==> src/rtl/spi_xfer_ctrl.sv <==
// SPI mode-0 master transfer sequencer between the TX/RX FIFOs and the SPI pins.
// Define SPI_XFER_LOOPBACK_EN to sample the driven mosi instead of the miso pin.
module spi_xfer_ctrl #(
   parameter int DWIDTH  = 8,
   parameter int CLK_DIV = 2
) (
   input  logic              PCLK,
   input  logic              PRESET,
   input  logic              ctrl_en,
   input  logic              txfifo_empty,
   input  logic [DWIDTH-1:0] txfifo_rdata,
   output logic              txfifo_pop,
   input  logic              rxfifo_full,
   output logic [DWIDTH-1:0] rxfifo_wdata,
   output logic              rxfifo_push,
   input  logic              rx_ovf_clr,
   output logic              sclk,
   output logic              mosi,
   input  logic              miso,
   output logic              ss_n,
   output logic              busy,
   output logic              rx_ovf
);

   localparam int DIV_W = $clog2(CLK_DIV + 1);
   localparam int BIT_W = $clog2(DWIDTH + 1);
   localparam logic [DIV_W-1:0] DIV_LAST = DIV_W'(CLK_DIV - 1);
   localparam logic [BIT_W-1:0] BIT_LAST = BIT_W'(DWIDTH - 1);

   typedef enum logic [1:0] {
      IDLE  = 2'd0,
      LOAD  = 2'd1,
      SHIFT = 2'd2,
      STORE = 2'd3
   } state_t;

   state_t            state;
   state_t            state_nxt;
   logic [DWIDTH-1:0] shreg;
   logic [DIV_W-1:0]  div_cnt;
   logic [BIT_W-1:0]  bit_cnt;
   logic              start;
   logic              div_wrap;
   logic              sclk_rise;
   logic              sclk_fall;
   logic              last_fall;
   logic              sample_bit;

`ifdef SPI_XFER_LOOPBACK_EN
   logic unused_miso;
   assign unused_miso = miso;
   assign sample_bit  = mosi;
`else
   assign sample_bit  = miso;
`endif

   assign start     = ctrl_en && !txfifo_empty;
   assign div_wrap  = (state == SHIFT) && (div_cnt == DIV_LAST);
   assign sclk_rise = div_wrap && !sclk;
   assign sclk_fall = div_wrap && sclk;
   assign last_fall = sclk_fall && (bit_cnt == BIT_LAST);
   assign busy      = (state != IDLE);

   // NOTE: every output of this block gets a default before the case, so no
   // path leaves a value unassigned and no latch is inferred.
   always_comb begin
      state_nxt    = state;
      txfifo_pop   = 1'b0;
      rxfifo_push  = 1'b0;
      rxfifo_wdata = '0;
      case (state)
         IDLE:  if (start) state_nxt = LOAD;
         LOAD: begin
            txfifo_pop = 1'b1;
            state_nxt  = SHIFT;
         end
         SHIFT: if (last_fall) state_nxt = STORE;
         STORE: begin
            if (!rxfifo_full) begin
               rxfifo_push  = 1'b1;
               rxfifo_wdata = shreg;
            end
            state_nxt = start ? LOAD : IDLE;
         end
         default: state_nxt = IDLE;
      endcase
   end

   // NOTE: sequential state uses non-blocking assignments so every register
   // samples pre-edge values regardless of statement order.
   always_ff @(posedge PCLK) begin
      if (PRESET) state <= IDLE;
      else        state <= state_nxt;
   end

   always_ff @(posedge PCLK) begin
      if (PRESET) begin
         shreg   <= '0;
         div_cnt <= '0;
         bit_cnt <= '0;
         sclk    <= 1'b0;
         mosi    <= 1'b0;
         ss_n    <= 1'b1;
      end else begin
         case (state)
            LOAD: begin
               shreg   <= txfifo_rdata;
               mosi    <= txfifo_rdata[DWIDTH-1];
               ss_n    <= 1'b0;
               bit_cnt <= '0;
               div_cnt <= '0;
               sclk    <= 1'b0;
            end
            SHIFT: begin
               div_cnt <= div_wrap ? '0 : div_cnt + DIV_W'(1);
               if (div_wrap) sclk <= !sclk;
               // Capture on the rising edge; the shift exposes the next TX bit at the MSB.
               if (sclk_rise) shreg <= {shreg[DWIDTH-2:0], sample_bit};
               if (sclk_fall) begin
                  mosi    <= shreg[DWIDTH-1];
                  bit_cnt <= bit_cnt + BIT_W'(1);
               end
            end
            STORE: if (!start) ss_n <= 1'b1;
            default: ;
         endcase
      end
   end

   // A drop in STORE wins over a simultaneous clear so no overflow goes unreported.
   always_ff @(posedge PCLK) begin
      if (PRESET)                           rx_ovf <= 1'b0;
      else if (state == STORE && rxfifo_full) rx_ovf <= 1'b1;
      else if (rx_ovf_clr)                  rx_ovf <= 1'b0;
   end

endmodule

==> config.mk <==
export PLATFORM = ihp-sg13g2
export DESIGN_NAME = spi_xfer_ctrl
export DESIGN_NICKNAME = d
export VERILOG_FILES = /design/src/rtl/spi_xfer_ctrl.sv
export SDC_FILE = /design/constraint.sdc
export NUM_CORES = 1
export LEC_CHECK = 0
export BUFFER_PORTS_ARGS = -buffer_cell sg13g2_buf_4
export CELL_PAD_IN_SITES_DETAIL_PLACEMENT = 1
export CELL_PAD_IN_SITES_GLOBAL_PLACEMENT = 2
export CORE_MARGIN = 18
export CORE_UTILIZATION = 33
export DETAILED_ROUTE_END_ITERATION = 12
export PLACE_DENSITY = 0.81
export SLEW_MARGIN = 10
export SYNTH_ARGS = -nofsm -noshare
export SYNTH_HDL_FRONTEND = slang
export SYNTH_SLANG_ARGS = --single-unit
==> constraint.sdc <==
create_clock -name PCLK -period 1.3 [get_ports PCLK]
set_input_delay 0.065 -clock PCLK [delete_from_list [all_inputs] [get_ports PCLK]]
set_output_delay 0.065 -clock PCLK [all_outputs]
set_load 0.02 [all_outputs]
# Word-level counts from Yosys, hierarchy flattened
# Index checks and enable logic that the tools add are counted.
dict set report totals {
  in_bits 15
  out_inout_bits 15
  ff_bits 20
  wordCells 62
}
dict set report op_classes {
  reduce_logical 18
  eq_ne 11
  n_addsub 2
  n_mux 23
}
# cell n
set ops {}
lappend ops {{8-bit two-way mux} 3}
lappend ops {{8-bit case mux with 2 select lines} 1}
lappend ops {{2-bit inequality test, second input constant} 6}
lappend ops {{2-bit AND reduction} 5}
lappend ops {{1-bit two-way mux} 9}
lappend ops {{2-bit case mux with 4 select lines} 1}
lappend ops {{4-bit case mux with 2 select lines} 1}
lappend ops {{2-bit nonzero test} 4}
lappend ops {{1-bit logical AND} 6}
lappend ops {{2-bit two-way mux} 3}
lappend ops {{1-bit case mux with 2 select lines} 3}
lappend ops {{4-bit by 1-bit adder with 4-bit output, second input constant} 1}
lappend ops {{2-bit by 1-bit == test with 1-bit output, second input constant} 2}
lappend ops {{2-bit == test, second input constant} 2}
lappend ops {{4-bit by 3-bit == test with 1-bit output, second input constant} 1}
lappend ops {{4-bit two-way mux} 1}
lappend ops {{2-bit case mux with 2 select lines} 1}
lappend ops {{2-bit by 1-bit adder with 2-bit output, second input constant} 1}
lappend ops {{1-bit logical NOT} 2}
lappend ops {{2-bit logical NOT} 1}

# Longest topological paths before layout
# Gate-level depths: netlist of run 1.
dict set report depth {
  word_depth 6
  ltp_mapped 6
  mapped_depth_nobuf 5
}

# Least setup slack after synthesis of run 1
# OpenSTA, ideal clock, no wires.
dict set report synth_timing {
  path_kind {reg2reg}
  from {register div_cnt[0]}
  to {register shreg[0]}
  n_path_buf 0
  period_less_slack_ps 924
  required_ps 1162
  path_slack_ps 376
  t_arrival_ps 786
  stages_incl_launch_ff 5
  path_cell_list {dfrbpq_1 > nand3b_1 > nor3_2 > nor2_2 > a221oi_1}
}
dict set report synth_via {
  elab_chain_cells 5
}
# item line
set synth_lines {}
lappend synth_lines {{start: declaration} 40} ;# logic [DIV_W-1:0] div_cnt;
lappend synth_lines {{start signal: assignment} 115} ;# div_cnt <= div_wrap ? '0 : div_cnt + DIV_W'(1);
lappend synth_lines {{2-bit by 1-bit == test with 1-bit output} 58} ;# assign div_wrap = (state == SHIFT) && (div_cnt == DIV_LAST);
lappend synth_lines {{1-bit logical AND} 58}
lappend synth_lines {{1-bit logical AND} 59} ;# assign sclk_rise = div_wrap && !sclk;
lappend synth_lines {{2-bit inequality test (no source line)} -}
lappend synth_lines {{2-bit AND reduction (no source line)} -}
lappend synth_lines {{end signal: assignment} 107} ;# shreg <= txfifo_rdata;
lappend synth_lines {{end signal: assignment} 118} ;# if (sclk_rise) shreg <= {shreg[DWIDTH-2:0], sample_bit};
lappend synth_lines {{end: declaration} 39} ;# logic [DWIDTH-1:0] shreg;
# Every way passes these cells.
# A chain may end at the register's enable or synchronous reset.

# Final worst setup path of run 1
dict set report layout_timing {
  from {register state[1]}
  to {output rxfifo_wdata[5]}
}
dict set report layout_via {
  elab_chain_cells 2
}
# item line
set layout_lines {}
lappend layout_lines {{start: declaration} 37} ;# state_t state;
lappend layout_lines {{start signal: assignment} 93} ;# else state <= state_nxt;
lappend layout_lines {{2-bit == test} 71} ;# case (state)
lappend layout_lines {{8-bit two-way mux} 71}
lappend layout_lines {{end: declaration} 14} ;# output logic [DWIDTH-1:0] rxfifo_wdata,
# Every way passes these cells.

==> impl_metrics.yaml, run 1 <==
detailed_routing:
  wl_metal4_um: 13
  drc: 0
  wire_per_inst_um: 23.83
  dr.pass1.iters: 4
  wl_metal2_um: 2298
  ant_nets: 0
  wl_metal3_um: 1954
  drt-total-wl_um: 4266
  vias_per_cell: 5.447
  drt_iter0_markers: 53
  via_count: 975
yosys:
  synth_mux_area_share_pct: 0
  synth.top_cell.area_share_pct: 51.58
  ys_types: 24
  synth-simple-area-share_pct: 24.55
  synth_comb_area_leader: "simple AND/OR/NAND/NOR gates"
  synth_xor_area_share_pct: 0.7641
  syn_inst: 121
  synth_top_area_cell: "dfrbpq_1"
  synth_area_leaders: "dfrbpq_1 (52%), nor3_1 (6.2%), o21ai_1 (6.2%)"
  ys_warn_count: 1
  ys_seq_elements: 20
  netlist_area_sq_mm: 0.001900
  syn_area_per_cell_sq_um: 15.70
  synth_compound_area_share_pct: 16.62
  yosysSeqAreaShare_pct: 51.58
critical_path:
  r2r_cells: 4
  timing_worst_setup_path_type: "reg2out"
  crit_chain: "buf_2 -> nand2_2 -> buf_1 -> nor3_1 -> buf_4"
  path_depth: 5
  endpoint_kind: "output pin"
  critical_path.top_delay_family: "buffers and inverters"
  critical_path_arrival_ns: 1.05
  setup.worst_path.start_class: "flop"
  crit_path_max_fanout: 8
  critPathSlowestCell: "dfrbpq_1"
  required_ns: 1.24
  slowest_delay_ns: 0.21
  critPathBufInv: 3
global_routing:
  grt.metal4_usage_pct: 0
  first_global_vias: 1107
  use_metal3_pct: 8.435
  grt_pass1_wl_um: 6991
  grtUsageTotal_pct: 5.084
  overflow: 0
  antenna_found_initial: 0
  top_usage_layer: "Metal2"
  grt_max_degree: 9
  grt_util_metal2_pct: 12.38
final_layout:
  fin_nets: 196
  syn_to_final_growth_pct: 35.24
  multi_input_area_sq_um: 800.2
  fin_cells: 179
  layout.area.seq_sq_um: 979.8
  final.fill_count: 391
  fin_util_pct: 47.47
  drive_above_1_share_pct: 21.23
  antenna_cells: 0
  final_cell_area_sq_mm: 0.002569
clocking:
  cts_tree: "built"
  clockBufferDepth: 2
  cts.clk_slew.worst_paths_ns: 0.04
  cts_sinks: 20
  cts_buffers: 5
  clk_latency_ns: 0.19
  cts-root-buf: "buf_4"
  postCtsSetupBuffers: 0
  cts_max_level: 2
worst_hold_path:
  min_delay_path_depth: 2
  hp-class: "in2reg"
sta:
  max_freq_mhz: 895.1
  fin_skew_ns: 0.004556
  timing.hold.ws_ns: 0.02273
  grt_setup_unrepaired: "no"
  setup_tns_ns: 0
  slew_violations: 0
  relSlewSlack_pct: 92.41
  drv_fanout: 0
  finalCriticalPeriod_ns: 1.117
  post-route-period-util_pct: 85.93
  max_slew.worst_pin.slew_ns: 0.1903
  setup_slack_ns: 0.1828
  finalHoldViolCount: 0
  setup-violations-final: 0
die:
  ios: 30
  fp.coreArea_sq_mm: 0.005412
  fp.dieArea_sq_mm: 0.01251
  die_height_um: 111.9
  start_util_pct: 35.10
  dieWidth_um: 111.9
  fp-row-count: 19
  taps: 0
place:
  place_area_sq_mm: 0.002491
  dp.cells: 174
  gp_congestion: 0.4938
  portBuffers: 29
  place_hpwl_um: 3478
  post-place-ws_ns: 0.2497
pwr:
  p_per_area_mw_per_mm2: 488.2
  ir_worst_vdd_uv: 3898
  total_power_mw: 1.254
  power.leakage_nw: 172.3
job:
  maxCapViolations: 0
status:
  outcome: "completed"
[sequential cells by signal, summed over array words and instances (netlist names)]
| signal | cells |
|---|---|
| bit_cnt | 4 |
| div_cnt | 2 |
| mosi | 1 |
| rx_ovf | 1 |
| sclk | 1 |
| shreg | 8 |
| ss_n | 1 |
| state | 2 |
[cell families (layout without fill, tap and decap cells)]
family / Yosys count / in the layout
and+or+nand+nor: 50 / 50
other: 1 / 20
buffers and inverters: 19 / 58
DFF: 20 / 20
xor gates and xnor gates: 1 / 1
AOI/OAI and AO/OA: 30 / 30
[what timing repair did]
action / CTS / global route
gates resized for setup: 0 / 2
hold buffers: 0 / 0
setup endpoints to repair: 0 / 7
[Yosys cell counts]
| cell | n |
|---|---|
| tiehi | 1 |
| and2_1 | 1 |
| and3_1 | 1 |
| nand3_1 | 3 |
| inv_1 | 14 |
| buf_1 | 3 |
| a21oi_1 | 9 |
| or4_1 | 1 |
| nand2_1 | 4 |
| nor3_2 | 1 |
| buf_2 | 2 |
| nand4_1 | 2 |
| dfrbpq_1 | 20 |
| or2_1 | 3 |
| nor2_1 | 7 |
| nor2b_1 | 4 |
| nor3_1 | 13 |
| a221oi_1 | 8 |
| nor2_2 | 1 |
| xnor2_1 | 1 |
| o21ai_1 | 13 |
| nand3b_1 | 2 |
| or3_1 | 1 |
| nand2b_1 | 6 |
[area by class of cell]
| type | count | share of cell area (%) |
|---|---|---|
| tie cells | 20 | 5.650 |
| repair buffers | 39 | 19.28 |
| flip-flops and latches | 20 | 38.14 |
| multi-input cells | 81 | 31.14 |
| clock buffers | 5 | 2.825 |
| inverters | 14 | 2.966 |
[per-layer routing]
metal	share of wire, %	vias to the layer above
Metal4	0.30	0
Metal2	54	430
Metal1	-	538
Metal3	46	7
Metal5	0	-
[where the power goes]
part / switching (mW) / total (mW) / internal (mW)
Combinational: 0.0561 / 0.105 / 0.0488
Clock: 0.145 / 0.286 / 0.142
Sequential: 0.00748 / 0.863 / 0.856
[placed cells by master, fill, tap and decap left out, types with 2 or more instances in the layout]
cell / instances
buf_4: 34
nand4_1: 2
a21oi_1: 9
o21ai_1: 13
nand2_1: 3
nor2b_1: 4
nor3_1: 13
nor2_1: 7
inv_1: 14
dfrbpq_1: 20
a221oi_1: 8
nand3b_1: 2
buf_1: 9
nand3_1: 3
or2_1: 3
tiehi: 20
nand2b_1: 6
[path summary, 6_finish.rpt]
kind | start | endpoint | slack (ns)
hold reg to reg | bit_cnt[3]$_SDFFE_PP0P_ | bit_cnt[3]$_SDFFE_PP0P_ | 0.31
hold / removal | PRESET | sclk$_SDFFE_PP0P_ | 0.02
setup reg to reg | state[0]$_SDFFE_PP0P_ | shreg[1]$_SDFFE_PP0P_ | 0.28
setup / recovery | state[1]$_SDFFE_PP0P_ | rxfifo_wdata[5] | 0.18
Power figures use the tool's default switching activity.
==> inputs of run 2 (changes only) <==
Settings changed: ABC_AREA from default to 0, CORE_ASPECT_RATIO from default to 0.8.
==> run 2 against run 1 <==
Non-clock buffer count shrank 1. Sequential power barely moved. Combinational power about the same. Largest cell class unchanged. Count of clock-buffer cells in the layout unchanged. Power down 0.81%. Critical path depth unchanged. Sequential share of layout area grew 0.11 points. Sequential cell count is the same. Clock power is 4% lower. Register-to-register slack lost 0.06 ns. Via count rose by 0.92%. First-iteration DRC count decreased by 47%. Highest routed layer unchanged.
==> impl_metrics.yaml, run 2 (synthesis results as in run 1) <==
status:
  outcome: "completed"
worst_hold_path:
  hp-start: "PRESET"
  hp-class: "in2reg"
die:
  dieWidth_um: 120.8
  fp.coreArea_sq_mm: 0.005429
  taps: 0
  fp.dieArea_sq_mm: 0.01255
  ios: 30
  die_height_um: 103.9
  fp-row-count: 17
  start_util_pct: 34.99
final_layout:
  drive_above_1_share_pct: 21.35
  reg_top3: "shreg: 8 flops, bit_cnt: 4 flops"
  regMostFlops: "shreg"
  antenna_cells: 0
  syn_to_final_growth_pct: 34.86
  fin_nets: 195
  largest_reg_flops: 8
  final_cell_mix: "buf_4 (34), dfrbpq_1 (20), tiehi (20), inv_1 (14)"
  fin_cells: 178
  layout_commonest_cell: "buf_4"
  final_cell_area_sq_mm: 0.002562
critical_path:
  timing_worst_setup_path_type: "reg2out"
  reg2reg_setup_slack_ns: 0.22
  critical_path.top_delay_family: "buffers and inverters"
  crit_chain: "buf_1 -> nand2_2 -> buf_1 -> nor3_1 -> buf_4"
  setup.worst_path.start_class: "flop"
  critical_path_arrival_ns: 1.09
  startpoint: "state[0]$_SDFFE_PP0P_"
  critPathBufInv: 3
  cp_common_cell: "buf_1"
  slowest_delay_ns: 0.24
  endpoint_kind: "output pin"
  required_ns: 1.24
  crit_path_max_fanout: 7
  worstReg2RegStart: "state[0]$_SDFFE_PP0P_"
  critPathSlowestCell: "dfrbpq_1"
detailed_routing:
  drt_iter0_markers: 28
  vias_per_cell: 5.528
  drt-total-wl_um: 4281
  via_count: 984
  dr.pass1.iters: 4
  wire_per_inst_um: 24.05
  drc: 0
  ant_nets: 0
global_routing:
  grt_max_degree: 9
  grtUsageTotal_pct: 5.137
  first_global_vias: 1137
  antenna_found_initial: 0
  overflow: 0
  grt_pass1_wl_um: 7099
sta:
  setup-violations-final: 0
  fin_skew_ns: 0.001442
  grt_setup_unrepaired: "no"
  finalCriticalPeriod_ns: 1.157
  max_slew.worst_pin.slew_ns: 0.1763
  setup_tns_ns: 0
  timing.hold.ws_ns: 0.03195
  finalHoldViolCount: 0
  setup_slack_ns: 0.1427
  max_freq_mhz: 864.1
  relSlewSlack_pct: 92.97
  drv_fanout: 0
  post-route-period-util_pct: 89.02
  slew_violations: 0
place:
  post-place-ws_ns: 0.2205
  gp_congestion: 0.4875
  dp.cells: 173
  portBuffers: 29
  place_hpwl_um: 3565
  place_area_sq_mm: 0.002484
clocking:
  cts.clk_slew.worst_paths_ns: 0.04
  cts-root-buf: "buf_4"
  clockBufferDepth: 2
  cts_tree: "built"
  cts_buffers: 5
  hold_buffers: 0
  cts_sinks: 20
  clk_latency_ns: 0.19
  cts_max_level: 2
pwr:
  p_per_area_mw_per_mm2: 485.6
  ir_worst_vdd_uv: 2069
  power.leakage_nw: 173.7
job:
  maxCapViolations: 0
-- run 2: cell count changes in the layout (fill, tap and decap cells not counted), sizes merged --
cell / delta
buf: -1
-- run 2: final cells by class --
type | count | area, sq um
Clock buffer | 5 | 72.58
Fill cell | 391 | 2867
Inverter | 14 | 76.20
Multi-Input combinational cell | 81 | 800.2
Sequential cell | 20 | 979.8
Tie cell | 20 | 145.2
Timing Repair Buffer | 38 | 488.1
-- run 2: stage by stage --
stage	power (mW)	util [%]
final	1.244	47.19
after global placement	0.9751	45.76
after CTS	1.255	47.09
after floorplan	0.9276	-
after detailed placement	0.9792	45.76
after global routing	1.296	47.19
-- run 2: metal layers --
metal   part of all wire (%)  up-vias  GRT usage [%]  routed length (um)
Metal1                     -      534              -                   -
Metal2                    53      436          12.23                2250
Metal3                    46       14          8.675                1971
Metal4                   1.4        0              0                  59
Metal5                     0        -              0                   0
-- run 2: worst paths after layout --
kind | endpoint | cells past startpoint
max reg2reg | shreg[3]$_SDFFE_PP0P_ | 4
max | rxfifo_wdata[7] | 5
min | rx_ovf$_SDFFE_PP0P_ | 2
min reg2reg | bit_cnt[3]$_SDFFE_PP0P_ | 2
-- run 2: power breakdown --
group          switching [mW]  internal [mW]
Clock                   0.133          0.141
Sequential            0.00764          0.856
Combinational          0.0575         0.0487
Total                   0.198           1.05
-- run 2: repair_timing --
| item | CTS | global route |
|---|---|---|
| setup buffers | 0 | 0 |
| gates resized for setup | 0 | 2 |
| setup endpoints to repair | 0 | 7 |
